[config.mk]
export PLATFORM = asap7
export DESIGN_NAME = counter_accumulator
export DESIGN_NICKNAME = d
export VERILOG_FILES = /design/src/rtl/counter_acc_pkg.sv /design/src/rtl/counter_acc_lane.sv /design/src/rtl/counter_accumulator.sv
export SDC_FILE = /design/constraint.sdc
export NUM_CORES = 1
export LEC_CHECK = 0
export ABC_AREA = 1
export ABC_CLOCK_PERIOD_IN_PS = 760
export BUFFER_PORTS_ARGS = -buffer_cell BUFx3_ASAP7_75t_R
export CAP_MARGIN = 20
export CORE_UTILIZATION = 42
export CORNER = BC
export DETAILED_ROUTE_END_ITERATION = 8
export SYNTH_ARGS = -nofsm -noshare
export SYNTH_HDL_FRONTEND = slang
export SYNTH_SLANG_ARGS = --single-unit
[constraint.sdc]
# times in ps, capacitances in fF
create_clock -name clk -period 760 [get_ports clk]
set_input_delay 76 -clock clk [delete_from_list [all_inputs] [get_ports clk]]
set_output_delay 76 -clock clk [all_outputs]
set_load 0.5 [all_outputs]
[src/rtl/counter_acc_pkg.sv]
// Shared types and default widths for the counter_accumulator block.
package counter_acc_pkg;

    localparam int SUM_W  = 16;
    localparam int PROD_W = 32;
    localparam int ACC_W  = 48;

    typedef enum logic [0:0] {
        ACCUM      = 1'b0,
        FLUSH_WAIT = 1'b1
    } state_t;

endpackage

[src/rtl/counter_acc_lane.sv]
// One accumulation lane: zero-extends the input, adds it on an accepted beat
// and clears when the frame closes. `total` is the running sum including the
// current beat, so a closing beat is already part of what gets latched.
// With COUNTER_ACC_SATURATE_EN defined the lane clamps at all-ones and keeps
// a sticky per-frame overflow flag; otherwise it wraps and reports no overflow.
module counter_acc_lane #(
    parameter int IN_W  = 16,
    parameter int ACC_W = 48
) (
    input  logic             clk,
    input  logic             rst,
    input  logic             add,
    input  logic             clear,
    input  logic [IN_W-1:0]  din,
    output logic [ACC_W-1:0] total,
    output logic             ovf_total
);

    logic [ACC_W-1:0] acc;
    logic [ACC_W-1:0] addend;

    // Only an accepted beat contributes to the running total.
    always_comb addend = add ? ACC_W'(din) : '0;

`ifdef COUNTER_ACC_SATURATE_EN
    logic [ACC_W:0] raw;
    logic           ovf;

    // Carry out of the wide add means the lane must clamp.
    always_comb begin
        raw       = {1'b0, acc} + {1'b0, addend};
        total     = raw[ACC_W] ? '1 : raw[ACC_W-1:0];
        ovf_total = ovf | raw[ACC_W];
    end

    // Sticky saturation flag, cleared with the frame.
    always_ff @(posedge clk) begin
        if (rst || clear) ovf <= 1'b0;
        else if (add)     ovf <= ovf_total;
    end
`else
    // Plain modulo-2^ACC_W accumulation.
    always_comb begin
        total     = acc + addend;
        ovf_total = 1'b0;
    end
`endif

    // Accumulator register; a closing beat leaves the lane empty.
    always_ff @(posedge clk) begin
        if (rst || clear) acc <= '0;
        else if (add)     acc <= total;
    end

endmodule

[src/rtl/counter_accumulator.sv]
// Frames the sum/product beat stream into FRAME_LEN-beat totals and presents
// each closed frame on a single-entry valid/ready result register.
// Optional saturating lanes: define COUNTER_ACC_SATURATE_EN.
//
//  state      | meaning
//  -----------+--------------------------------------------------------------
//  ACCUM      | accepting beats; closes on the last beat or on flush
//  FLUSH_WAIT | flush seen with a partial frame but result busy; input stalled
module counter_accumulator #(
    parameter  int SUM_W     = counter_acc_pkg::SUM_W,
    parameter  int PROD_W    = counter_acc_pkg::PROD_W,
    parameter  int ACC_W     = counter_acc_pkg::ACC_W,
    parameter  int FRAME_LEN = 16,
    localparam int CNT_W     = $clog2(FRAME_LEN + 1)
) (
    input  logic              clk,
    input  logic              rst,
    input  logic              in_valid,
    output logic              in_ready,
    input  logic [SUM_W-1:0]  sum,
    input  logic [PROD_W-1:0] product,
    input  logic              flush,
    output logic              out_valid,
    input  logic              out_ready,
    output logic [ACC_W-1:0]  out_sum_acc,
    output logic [ACC_W-1:0]  out_prod_acc,
    output logic [CNT_W-1:0]  out_count,
    output logic              out_ovf
);

    import counter_acc_pkg::*;

    localparam logic [CNT_W-1:0] LAST = CNT_W'(FRAME_LEN - 1);

    state_t           state;
    state_t           state_next;
    logic [CNT_W-1:0] count;
    logic             accept;
    logic             slot_free;
    logic             close;
    logic [ACC_W-1:0] sum_total;
    logic [ACC_W-1:0] prod_total;
    logic             sum_ovf;
    logic             prod_ovf;

    // Stall only when the last beat would need a result slot that is still taken.
    always_comb begin
        slot_free = !out_valid || out_ready;
        in_ready  = 1'b0;
        if (!rst && state == ACCUM)
            in_ready = !(count == LAST && out_valid && !out_ready);
    end

    assign accept = in_valid && in_ready;

    // Next state and frame-close decision.
    always_comb begin
        state_next = state;
        close      = 1'b0;
        case (state)
            ACCUM: begin
                if (accept && count == LAST) begin
                    close = 1'b1;
                end else if (flush && (count != '0 || accept)) begin
                    if (slot_free) close = 1'b1;
                    else           state_next = FLUSH_WAIT;
                end
            end
            FLUSH_WAIT: begin
                if (slot_free) begin
                    close      = 1'b1;
                    state_next = ACCUM;
                end
            end
            default: state_next = ACCUM;
        endcase
    end

    // State register.
    always_ff @(posedge clk) begin
        if (rst) state <= ACCUM;
        else     state <= state_next;
    end

    // Beat counter for the frame in progress.
    always_ff @(posedge clk) begin
        if (rst || close) count <= '0;
        else if (accept)  count <= count + 1'b1;
    end

    counter_acc_lane #(.IN_W(SUM_W), .ACC_W(ACC_W)) u_sum_lane (
        .clk       (clk),
        .rst       (rst),
        .add       (accept),
        .clear     (close),
        .din       (sum),
        .total     (sum_total),
        .ovf_total (sum_ovf)
    );

    counter_acc_lane #(.IN_W(PROD_W), .ACC_W(ACC_W)) u_prod_lane (
        .clk       (clk),
        .rst       (rst),
        .add       (accept),
        .clear     (close),
        .din       (product),
        .total     (prod_total),
        .ovf_total (prod_ovf)
    );

    // Result register: load on close (also when the old result leaves the same cycle).
    always_ff @(posedge clk) begin
        if (rst) begin
            out_valid    <= 1'b0;
            out_sum_acc  <= '0;
            out_prod_acc <= '0;
            out_count    <= '0;
            out_ovf      <= 1'b0;
        end else if (close) begin
            out_valid    <= 1'b1;
            out_sum_acc  <= sum_total;
            out_prod_acc <= prod_total;
            out_count    <= count + CNT_W'(accept);
            out_ovf      <= sum_ovf | prod_ovf;
        end else if (out_ready) begin
            out_valid    <= 1'b0;
        end
    end

endmodule

# ---- Word-level counts from Yosys, hierarchy flattened
# Cells that the tools add are included.
dict set report totals {
  out_inout_bits 104
  inputBits 53
  ff_bits 204
}
dict set report classes {
  eq_ne 1
  n_mux 13
  n_reduce_logical 15
  n_bitwise 1
  addsub 4
}
# op n
set op_table {}
lappend op_table {{$add A48 B48 Y48} 2}
lappend op_table {{$mux W32} 1}
lappend op_table {{$mux W16} 1}
lappend op_table {{$mux W1} 9}
lappend op_table {{$logic_and A1 B1 Y1} 6}
lappend op_table {{$add A5 B1 Y5} 1}
lappend op_table {{$add A5 B1 Y5 const B} 1}
lappend op_table {{$eq A5 B4 Y1 const B} 1}
lappend op_table {{$reduce_bool A5 Y1} 1}
lappend op_table {{$logic_not A1 Y1} 4}
lappend op_table {{$pmux W1 S2} 2}
lappend op_table {{$logic_or A1 B1 Y1} 3}
lappend op_table {{$reduce_bool A2 Y1} 1}
lappend op_table {{$not A1 Y1} 1}

# ---- Depth between registers and ports, before layout
# Gate-level depths: netlist of run 1.
dict set report logic_depth {
  ltp_word 12
  ltp_mapped 19
  ltp_nobuf 18
}

# ---- Hierarchy
# A second synthesis of run 1 with hierarchy kept.
dict set report hier_totals {
  hier_cells 2062
  area_unflattened_um2 234.271
}
# module cells_each n_inst area_each_um2 seq_area_each_um2
set modules_own_cells {}
lappend modules_own_cells {{counter_acc_lane (u_prod_lane)} 837 1 91.300 13.997}
lappend modules_own_cells {counter_accumulator 603 1 73.323 31.784}
lappend modules_own_cells {{counter_acc_lane (u_sum_lane)} 622 1 69.649 13.997}

# ---- Worst setup path after synthesis of run 1
# Ideal clock, no wire load.
dict set report synth_timing {
  path_kind {in2reg}
  from {input port out_ready}
  to {register out_prod_acc[44]}
  path_buffers 1
  cell_stages 19
  setup_time_ps 11.7
  path_slack_ps 391.8
  arrival_ps 356.5
  path_cell_list {NOR2x1 NAND2x1 OAI21x1 INVx2 NAND2x1 BUFx2 NOR2x1 NAND2x1 FAx1 NAND3x1 OAI21x1 NAND3x1 NAND2x1 INVx1 NOR2x1 INVx1 AOI21x1 NOR2x1 AOI21x1}
}
dict set report synth_via {
  elab_chain_cells 10
  elab_cells_between_ends 15
  cone_classes {add/sub: 1; mux: 6; reduce/logical: 8}
}
# element line
set synth_rtl {}
lappend synth_rtl {{from (decl)} counter_accumulator.sv:24} ;# input logic out_ready,
lappend synth_rtl {{$logic_not A1 Y1 *} counter_accumulator.sv:51} ;# in_ready = !(count == LAST && out_valid && !out_ready);
lappend synth_rtl {{$logic_and A1 B1 Y1 *} counter_accumulator.sv:51}
lappend synth_rtl {{$logic_not A1 Y1 *} counter_accumulator.sv:51}
lappend synth_rtl {{$mux W1 *} counter_accumulator.sv:50} ;# if (!rst && state == ACCUM)
lappend synth_rtl {{net in_ready} counter_accumulator.sv:19} ;# output logic in_ready,
lappend synth_rtl {{$logic_and A1 B1 Y1 *} counter_accumulator.sv:54} ;# assign accept = in_valid && in_ready;
lappend synth_rtl {{branches (longest 5 deep; another with $add A48 B48 Y48)} n/a}
lappend synth_rtl {{to (signal assigned)} counter_accumulator.sv:122} ;# out_prod_acc <= prod_total;
lappend synth_rtl {{to (decl)} counter_accumulator.sv:26} ;# output logic [ACC_W-1:0] out_prod_acc,
# Mark *: on every way through the listed nets, which the timed path passes.
# A chain may end at the register's enable or synchronous reset.

# ---- Worst setup path in the final report of run 1
dict set report layout_timing {
  from {register count[0]}
  to {register out_sum_acc[36]}
}
dict set report layout_via {
  elab_chain_cells 11
  elab_cells_between_ends 15
  cone_classes {add/sub: 1; eq/ne: 1; mux: 5; reduce/logical: 8}
}
# element line
set layout_rtl {}
lappend layout_rtl {{from (decl)} counter_accumulator.sv:37} ;# logic [CNT_W-1:0] count;
lappend layout_rtl {{from (signal assigned)} counter_accumulator.sv:88} ;# else if (accept) count <= count + 1'b1;
lappend layout_rtl {{branches (longest 11 deep; another with $add A48 B48 Y48)} n/a}
lappend layout_rtl {{to (signal assigned)} counter_accumulator.sv:121} ;# out_sum_acc <= sum_total;
lappend layout_rtl {{to (decl)} counter_accumulator.sv:25} ;# output logic [ACC_W-1:0] out_sum_acc,
# Several ways; the timed one is not identified.

==> flow_summary.toml, run 1 <==
[clock_network]
root_buffer = "BUFx8"
cts-resized-gates = 0
cts_sinks = 204
htreeDepth = 1
clockBufferDepth = 3
cts_tree = "done"
holdBufCountCts = 0
insertion_delay_ps = 66
cts_buffers = 14
cts_setup_buffers = 0
clk_pin_slew_ps = 14

[pwr]
p_sw_frac = 0.288
p_total_mw = 1.01
p_clk_frac = 0.358
p_int_mw = 0.721
power_switching_mw = 0.291
power_leakage_nw = 146
power.density_nw_per_um2 = 4380
p_comb_frac = 0.193
power_frac_seq = 0.448
ir_worst_vdd_mv = 2.07

[worst_setup_path]
critPathArrivalTime_ps = 583
cpMostUsedCell = "NAND2x1"
critPathLaunchType = "flop"
reg2reg_from = "count[0]"
cp_max_fo = 40
timing.rr.end = "out_sum_acc[36]"
cpPeakStageDelay_ps = 66
path_buf_inv = 2
endpoint_kind = "flop"
required_ps = 811
crit_chain = "NOR2x2 > NAND2x2 > OAI21x1 > NOR2x2 > BUFx6f > NAND2x1 > XOR2x2 > NAND2x1 > NOR2x1 > NAND3x1 > AOI21x1 > OAI21x1 > INVx1 > NAND3x1 > NAND2x1 > AOI21x1"
rrSetupSlack_ps = 228
crit_type = "reg2reg"
ff2ff_path_depth = 16
cp_slowest_cell = "NOR2x2"
cp_top_family = "simple AND/OR/NAND/NOR gates"

[floorplanning]
core_um2 = 494
die_x_um = 24.4
ios = 157
placementRows = 82
die_y_um = 24.4
die_area_um2 = 594
start_util = 0.426

[logic_synthesis]
synthCells = 1819
netlist_area_um2 = 210
netlist.area_leader.share = 0.283
seq_area_frac_synth = 0.283
syn_area_per_cell_um2 = 0.116
yosys-top-cells-area = "DFFHQNx1 28%, AOI21x1 9.5%, NOR2x1 8.1%, NAND2x1 8.0%, INVx1 7.5%"
yosysTopAreaCell = "DFFHQNx1"
ys_warn_count = 1
synth_cell_type_count = 33
syn-num-nets = 1874
synth.ff_latch_count = 204

[cells_and_area]
n_antenna_cell = 0
layout.nets = 1996
drive_gt1_frac = 0.207
syn2layout_area_growth_pct = 9.93
multi_input_area_um2 = 130
regArea_um2 = 59.5
fill_cells = 2606

[routing]
drcViolationCount = 0
first_pass_iters = 4
ant_nets = 0
routedWlPerCell_um = 2.32
viasPerCell = 7.08
wl_m4_um = 323
drt-m2-wl_mm = 1.95
vias = 15000
wl_m3_mm = 2.49
wirelength_mm = 4.90
drt_iter0_drc = 191

[worst_hold_path]
min_path_type = "in2reg"
hold_end = "state"
hold_start = "out_ready"
min_path_cells = 3

[placement]
port_buffers = 155
place_hpwl_mm = 3.93
place_congestion = 0.603

[outcome]
status = "finished clean"

[global_routing]
grt_max_degree = 64
grt_first_pass_wirelength_mm = 7.43
gr-total-overflow = 0
grt_use_total = 0.0986
grt_pass1_vias = 14000

[timing]
period_needed_ps = 532
final.setup.tns_ps = 0
timing.slew.headroom = 0.464
fin_worst_skew_ps = 6.32
final-max-slew-violation-count = 0
setup_viol = 0
tightest_slew_ps = 172
hold_viol_final = 0
rsz0062_at_grt = "no"
fmax_mhz = 1880
finalCritPeriodShare = 0.700

[run]
maxCapViolCount = 0
-- per-layer routing --
layer  track usage  up-vias  share of wire
M3           0.211      602           0.51
M4          0.0192      129          0.066
M6               0        0              0
M7               0        -              0
M1               -     6024              -
M2           0.228     8197           0.40
M5          0.0169        0          0.028
-- kinds of logic (layout without fill, tap and decap cells) --
family | count (synthesis) | after routing | share of synthesized area
AND/OR/NAND/NOR | 565 | 565 | 0.256
AO/OA/AOI/OAI | 510 | 510 | 0.271
XOR/XNOR | 117 | 117 | 0.0893
other | 1 | 1 | 0.000208
buffers and inverters | 420 | 550 | 0.0978
adder cells (fa/ha/maj) | 2 | 2 | 0.00194
flip-flops | 204 | 204 | 0.283
-- per-stage QoR --
| step | cells | worst slack [ps] | instance area, µm² | util | hold WS, ps |
|---|---|---|---|---|---|
| after floorplan | 1819 | 392 | 210 | - | 35.0 |
| after global placement | 2089 | 242 | 225 | 0.455 | 35.9 |
| after detailed placement | 2089 | 235 | 225 | 0.455 | 35.9 |
| after CTS | 2113 | 269 | 231 | 0.468 | 27.4 |
| after global routing | 2113 | 221 | 231 | 0.468 | 27.5 |
| final | 2113 | 228 | 231 | 0.468 | 30.3 |
-- Yosys cell counts (all sizes together) --
cell type / instances
XOR2: 87
DFFHQN: 204
AND3: 39
AND5: 15
AND2: 55
NOR3: 12
AND4: 6
OAI22: 35
OR4: 7
XNOR2: 30
NOR2: 197
AOI21: 172
FA: 2
OAI21: 118
OA21: 34
NAND2: 194
AO22: 29
OR2: 1
BUF: 59
INV: 361
OA211: 3
AOI22: 1
OR5: 2
TIELO: 1
NAND3: 37
AO21: 118
-- power by group through the flow --
stage / combinational [mW] / sequential (mW) / clock [mW]
detailed placement: 0.196 / 0.467 / 0
global placement: 0.196 / 0.467 / 0
CTS: 0.197 / 0.454 / 0.369
floorplan: 0.157 / 0.464 / 0
finish: 0.196 / 0.454 / 0.363
global route: 0.205 / 0.455 / 0.380
-- worst max-delay path by stage --
stage                    from                  to  slack (ps)  depth (start not counted)
global placement          rst     out_sum_acc[26]         242                         14
detailed placement        rst     out_sum_acc[26]         235                         14
finish               count[0]     out_sum_acc[36]         228                         16
CTS                  count[0]     out_sum_acc[36]         269                         16
floorplan           out_ready    out_prod_acc[44]         392                         19
global route         count[0]  u_sum_lane.acc[26]         221                         14
-- state kept, by name, indices dropped and copies added (netlist names) --
| register | cells |
|---|---|
| u_sum_lane.acc | 48 |
| state | 1 |
| count | 5 |
| out_prod_acc | 48 |
| u_prod_lane.acc | 48 |
| out_valid | 1 |
| out_count | 5 |
| out_sum_acc | 48 |
-- worst register-to-register path, stage delays in order (launching register included) --
cell and delay (ps):
DFFHQNx1 51, NOR2x2 16, NAND2x2 10, OAI21x1 48, NOR2x2 68, BUFx6f 40
NAND2x1 100, XOR2x2 37, NAND2x1 17, NOR2x1 21, NAND3x1 22, AOI21x1 16
OAI21x1 23, INVx1 14, NAND3x1 12, NAND2x1 12, AOI21x1 10
-- placed cells by master, fill, tap and decap left out, types with 3 or more instances in the layout --
master,n
OAI22x1,35
AND5x1,15
XOR2x2,87
AND4x1,6
BUFx8,3
DFFHQNx1,204
AO21x1,118
AOI21x1,172
AND3x1,39
BUFx16f,11
OA21x2,34
AO22x1,29
NAND2x1,193
BUFx3,162
BUFx6f,3
NOR3x1,12
INVx1,359
NOR2x1,195
OA211x2,3
XNOR2x2,30
NAND3x1,37
OR4x1,7
OAI21x1,118
AND2x2,55
-- area by class of cell --
cell class / count / area share
timing repair buffer: 165 / 0.0632
tie: 1 / 0.000189
inverter: 361 / 0.0685
clock buffer: 21 / 0.0231
sequential: 204 / 0.258
clock inverter: 3 / 0.00366
tap: 164 / 0.0207
multi-input combinational: 1194 / 0.563
Power figures use the tool's default switching activity.
==> run 2: changes to the inputs <==
--- a/config.mk
+++ b/config.mk
@@ -5,8 +5,8 @@
 export SDC_FILE = /design/constraint.sdc
 export NUM_CORES = 1
 export LEC_CHECK = 0
-export ABC_AREA = 1
-export ABC_CLOCK_PERIOD_IN_PS = 760
+export ABC_AREA = 0
+export ABC_CLOCK_PERIOD_IN_PS = 550
 export BUFFER_PORTS_ARGS = -buffer_cell BUFx3_ASAP7_75t_R
 export CAP_MARGIN = 20
 export CORE_UTILIZATION = 42
==> constraint.sdc (replaced) <==
# times in ps, capacitances in fF
create_clock -name clk -period 550 [get_ports clk]
set_input_delay 55 -clock clk [delete_from_list [all_inputs] [get_ports clk]]
set_output_delay 55 -clock clk [all_outputs]
set_load 0.5 [all_outputs]
==> run 2 against run 1 <==
  * Hold slack worse by 23 ps
  * Largest power group unchanged
  * Non-clock buffer count is 14 higher
  * Sequential share of layout area is 1.8 points higher
  * Critical endpoint is now out_sum_acc[46]
  * Sequential power grew 31%
  * Setup slack got worse by 140 ps
  * Clock skew shrank 0.22 ps
  * Synthesized area shrank 6.3%
  * Critical path depth unchanged
==> flow_summary.toml, run 2 <==
[outcome]
status = "finished clean"

[global_routing]
grt_first_pass_wirelength_mm = 7.12
grt_max_degree = 87
grtUsagem2 = 0.246
grt.busiest_layer = "M2"
grtUsagem3 = 0.189
grt_use_m4 = 0.0218
grt_use_total = 0.0978
grt_pass1_vias = 13100
gr-total-overflow = 0

[clock_network]
cts-resized-gates = 0
cts_sinks = 204
root_buffer = "BUFx8"
cts_buffers = 14
htreeDepth = 1
cts_setup_buffers = 0
clk_pin_slew_ps = 16
insertion_delay_ps = 65
cts_tree = "done"
clockBufferDepth = 3
holdBufCountCts = 0

[worst_setup_path]
crit_type = "reg2reg"
cpPeakStageDelay_ps = 49
crit_chain = "OR3x1 > OR4x1 > AND2x2 > BUFx3 > NAND2x1 > FAx1 > AND2x2 > MAJx2 > OAI21x1 > AO21x1 > AOI21x1 > AO21x1 > AO21x1 > AND2x2 > XNOR2x2 > AO22x1"
endpoint_kind = "flop"
required_ps = 604
critPathArrivalTime_ps = 518
path_buf_inv = 1
cp_top_family = "simple AND/OR/NAND/NOR gates"
cp_max_fo = 20
critPathLaunchType = "flop"
cp_slowest_cell = "DFFHQNx1"

[logic_synthesis]
netlist_area_um2 = 197
yosys.cell_count.top_type = "DFFHQNx1"
yosysTopAreaCell = "DFFHQNx1"
synthAdderAreaFrac = 0.0214
synth.ff_latch_count = 204
synth-xor-area-share = 0.114
seq_area_frac_synth = 0.302
synth_common_cells = "204 x DFFHQNx1, 203 x INVx1, 119 x XNOR2x2"
ys_warn_count = 1
netlist.area_leader.share = 0.302
synth-simple-area-share = 0.249
synth_comb_area_leader = "simple AND/OR/NAND/NOR gates"
syn-num-nets = 1634
syn_area_per_cell_um2 = 0.125
synth_compound_area_frac = 0.230
async_reset_ff_frac = 0
synth_ff_type = "DFFHQNx1"
synth_cell_type_count = 40
yosys-top-cells-area = "DFFHQNx1 30%, XNOR2x2 9.7%, AND2x2 4.6%, INVx1 4.5%, AND3x1 4.3%"
synthCells = 1579

[floorplanning]
die_y_um = 23.7
start_util = 0.427
ios = 157
placementRows = 79
die_x_um = 23.7
core_um2 = 461
die_area_um2 = 559

[routing]
drcViolationCount = 0
ant_nets = 0
viasPerCell = 7.95
first_pass_iters = 5
vias = 14600
routedWlPerCell_um = 2.55
drt_iter0_drc = 367
wirelength_mm = 4.70

[pwr]
power_leakage_nw = 147
p_total_mw = 1.30
power.density_nw_per_um2 = 6040
ir_worst_vdd_mv = 3.99

[cells_and_area]
layout.nets = 1730
syn2layout_area_growth_pct = 9.56
drive_gt1_frac = 0.362
layout_commonest_cell = "DFFHQNx1"
n_antenna_cell = 0
final_cell_mix = "204 x DFFHQNx1, 203 x INVx1, 173 x BUFx3"
final_core_util = 0.468
postLayoutCellArea_um2 = 216

[placement]
place_congestion = 0.586
place_area_um2 = 210
place_hpwl_mm = 3.49
port_buffers = 155

[timing]
rsz0062_at_grt = "no"
timing.slew.headroom = 0.411
finalCritPeriodShare = 0.843
setup_viol = 0
hold_viol_final = 0
tightest_slew_ps = 188
fmax_mhz = 2160
fin_worst_skew_ps = 6.09
final.setup.tns_ps = 0
final-max-slew-violation-count = 0
period_needed_ps = 464

[worst_hold_path]
min_path_type = "in2reg"

[run]
maxCapViolCount = 0
## run 2: changes by cell type after synthesis, sizes merged, moves of 61 or more
| cell | change |
|---|---|
| XOR2 | -66 |
| AOI21 | -158 |
| XNOR2 | +89 |
| NAND2 | -158 |
| INV | -157 |
| NOR2 | -119 |
| OAI21 | -93 |
| OR3 | +61 |
## run 2: final cells by class
class,count,area (µm²)
clock buffers,18,5.00
clock inverters,6,0.583
fillers,2388,245
inverters,204,8.94
multi-input cells,1071,121
flip-flops and latches,204,59.5
well taps,158,4.61
tie cells,1,0.0437
repair buffers,179,16.0
## run 2: logic make-up (layout without fill, tap and decap cells)
group	Yosys count	count (layout)
AO/OA/AOI/OAI	370	370
XOR/XNOR	140	140
adder cells (fa/ha/maj)	31	31
buffers and inverters	303	407
flip-flops	204	204
other	1	1
AND/OR/NAND/NOR	530	530
## run 2: worst paths after layout
check / start / endpoint / slack, ps / cells after the start
hold reg to reg: out_prod_acc[29] / out_prod_acc[29] / 35 / 1
setup / recovery: count[1] / out_sum_acc[46] / 86 / 16
setup reg to reg: count[1] / out_sum_acc[46] / 86 / 16
hold / removal: out_ready / state / 7 / 3
## run 2: stage by stage
stage | instances | setup WS (ps) | hold WS [ps]
after detailed placement | 1817 | 66.7 | 35.4
after floorplan | 1579 | 0.690 | 34.4
final | 1841 | 86.3 | 7.36
after global routing | 1841 | 68.4 | 5.35
after global placement | 1817 | 69.8 | 35.2
after CTS | 1841 | 86.7 | 3.93
## run 2: metal layers
metal / vias to the layer above / routed length, µm
M4: 114 / 389
M3: 773 / 2170
M7: - / 0
M6: 0 / 0
M2: 8042 / 2010
M5: 0 / 137
M1: 5702 / -
## run 2: tightest hold or removal path, stage by stage
cell and delay (ps):
BUFx3 10, NOR2x1 7, AND3x1 11
## run 2: where the power goes
| part | internal (mW) | total [mW] | switching (mW) |
|---|---|---|---|
| clock | 0.262 | 0.485 | 0.223 |
| combinational | 0.102 | 0.224 | 0.121 |
| sequential | 0.581 | 0.593 | 0.0123 |
| total | 0.945 | 1.30 | 0.357 |
==> run 3: changes to the inputs <==
--- a/config.mk
+++ b/config.mk
@@ -6,7 +6,7 @@
 export NUM_CORES = 1
 export LEC_CHECK = 0
 export ABC_AREA = 0
-export ABC_CLOCK_PERIOD_IN_PS = 550
+export ABC_CLOCK_PERIOD_IN_PS = 460
 export BUFFER_PORTS_ARGS = -buffer_cell BUFx3_ASAP7_75t_R
 export CAP_MARGIN = 20
 export CORE_UTILIZATION = 42
==> constraint.sdc (replaced) <==
# times in ps, capacitances in fF
create_clock -name clk -period 460 [get_ports clk]
set_input_delay 46 -clock clk [delete_from_list [all_inputs] [get_ports clk]]
set_output_delay 46 -clock clk [all_outputs]
set_load 0.5 [all_outputs]
==> run 3 against run 2 <==
  * Total power is 20% higher
  * Hold slack gained 7.1 ps
  * Non-clock buffer count grew 4
  * Combinational power up 20%
  * Critical path type unchanged
==> flow_summary.toml, run 3 (synthesized netlist as in run 2, its figures left out) <==
[outcome]
status = "finished clean"

[clock_network]
clk_pin_slew_ps = 12
insertion_delay_ps = 64
root_buffer = "BUFx8"
htreeDepth = 1
clockBufferDepth = 3
cts_buffers = 14
cts_sinks = 204
cts_tree = "done"
cts_setup_buffers = 0

[timing]
timing.slew.headroom = 0.556
setup_viol = 0
period_needed_ps = 441
rsz0062_at_grt = "no"
setup_slack_ps = 18.6
tightest_slew_ps = 142
finalCritPeriodShare = 0.959
final.setup.tns_ps = 0
fmax_mhz = 2270
hold_viol_final = 0
final-max-slew-violation-count = 0
fin_worst_skew_ps = 6.52

[worst_setup_path]
crit_chain = "OR2x6 > OR4x1 > AND2x4 > NAND2x1 > OR2x2 > FAx1 > AND2x2 > MAJx2 > OA211x2 > AO211x2 > AND4x1 > OA22x2 > AO221x1 > AO21x2 > AOI21x1 > XNOR2x2 > AO22x1"
cp_max_fo = 7
critPathArrivalTime_ps = 501
cpPeakStageDelay_ps = 45
endpoint_kind = "flop"
crit_type = "reg2reg"
cp_slowest_cell = "DFFHQNx1"
required_ps = 520
critPathLaunchType = "flop"
path_buf_inv = 0
cp_top_family = "compound AO/OA/AOI/OAI gates"

[cells_and_area]
n_antenna_cell = 0
postLayoutCellArea_um2 = 217
syn2layout_area_growth_pct = 10.0
layout_commonest_cell = "DFFHQNx1"
final_cell_mix = "204 x DFFHQNx1, 203 x INVx1, 175 x BUFx3"
fill_cells = 2446
drive_gt1_frac = 0.368
layout.nets = 1734

[placement]
place_congestion = 0.586
place_hpwl_mm = 3.50
place_area_um2 = 211
dpl_worst_slack_ps = -2.77
port_buffers = 155

[floorplanning]
core_um2 = 461
placementRows = 79
die_y_um = 23.7
ios = 157
die_area_um2 = 559
die_x_um = 23.7
start_util = 0.427

[global_routing]
gr-total-overflow = 0
grt_max_degree = 54
grt_first_pass_wirelength_mm = 7.05
grt_use_total = 0.0970
grt_pass1_vias = 13100

[run]
maxCapViolCount = 0

[pwr]
ir_worst_vdd_mv = 5.11
p_total_mw = 1.56
power_leakage_nw = 149
power.density_nw_per_um2 = 7190

[routing]
first_pass_iters = 4
ant_nets = 0
vias = 14600
wirelength_mm = 4.66
routedWlPerCell_um = 2.53
viasPerCell = 7.93
drcViolationCount = 0
drt_iter0_drc = 295

[worst_hold_path]
min_path_type = "in2reg"
-- run 3: cell types whose count changed in the layout (fill, tap and decap cells not counted), moves of 2 or more --
cell    before  now
AO21x2       2    5
INVx3        3    1
BUFx12       0    2
BUFx4f       1    3
BUFx3      173  175
BUFx2        1    3
AO21x1      81   78
-- run 3: stage by stage --
step	hold WS (ps)	std cells	utilization
final	14.5	1845	0.470
after global routing	12.2	1845	0.470
after CTS	10.1	1845	0.470
after detailed placement	35.3	1820	0.458
after global placement	35.2	1820	0.458
after floorplan	34.4	1579	-
-- run 3: worst register-to-register path, stage delays in order, from the launching register on --
cell and delay [ps]:
DFFHQNx1 45, OR2x6 27, OR4x1 35, AND2x4 23, NAND2x1 13, OR2x2 17
FAx1 22, AND2x2 25, MAJx2 19, OA211x2 24, AO211x2 22, AND4x1 14
OA22x2 23, AO221x1 29, AO21x2 29, AOI21x1 25, XNOR2x2 30, AO22x1 18
-- run 3: area by class of cell --
class / instances / area [µm²] / area share
timing repair buffer: 183 / 16.4 / 0.0757
clock buffer: 22 / 5.34 / 0.0246
clock inverter: 2 / 0.423 / 0.00195
inverter: 204 / 8.95 / 0.0413
tap: 158 / 4.61 / 0.0213
multi-input combinational: 1071 / 121 / 0.560
sequential: 204 / 59.5 / 0.275
tie: 1 / 0.0437 / 0.000202
-- run 3: where the power goes --
| part | switching (mW) | internal (mW) |
|---|---|---|
| logic | 0.146 | 0.122 |
| clock network | 0.259 | 0.320 |
| registers | 0.0146 | 0.695 |
| total | 0.420 | 1.14 |
-- run 3: path summary, 6_finish.rpt --
path	endpoint	slack (ps)	start	cells after the start
worst min register to register	out_sum_acc[2]	35	out_sum_acc[2]	1
worst max-delay path	out_prod_acc[32]	19	out_valid	17
worst max register to register	out_prod_acc[32]	19	out_valid	17
worst min-delay path	state	14	out_ready	4
-- run 3: per-layer routing --
metal	GRT usage	wire length [µm]
M6	0	0
M3	0.198	2230
M5	0.0183	142
M7	0	0
M2	0.233	1910
M4	0.0221	382
-- run 3: what timing repair did --
action,4_1_cts,5_1_grt
gates resized for setup,0,1
hold endpoints to repair,1,0
hold buffers,1,0
setup endpoints to repair,0,1
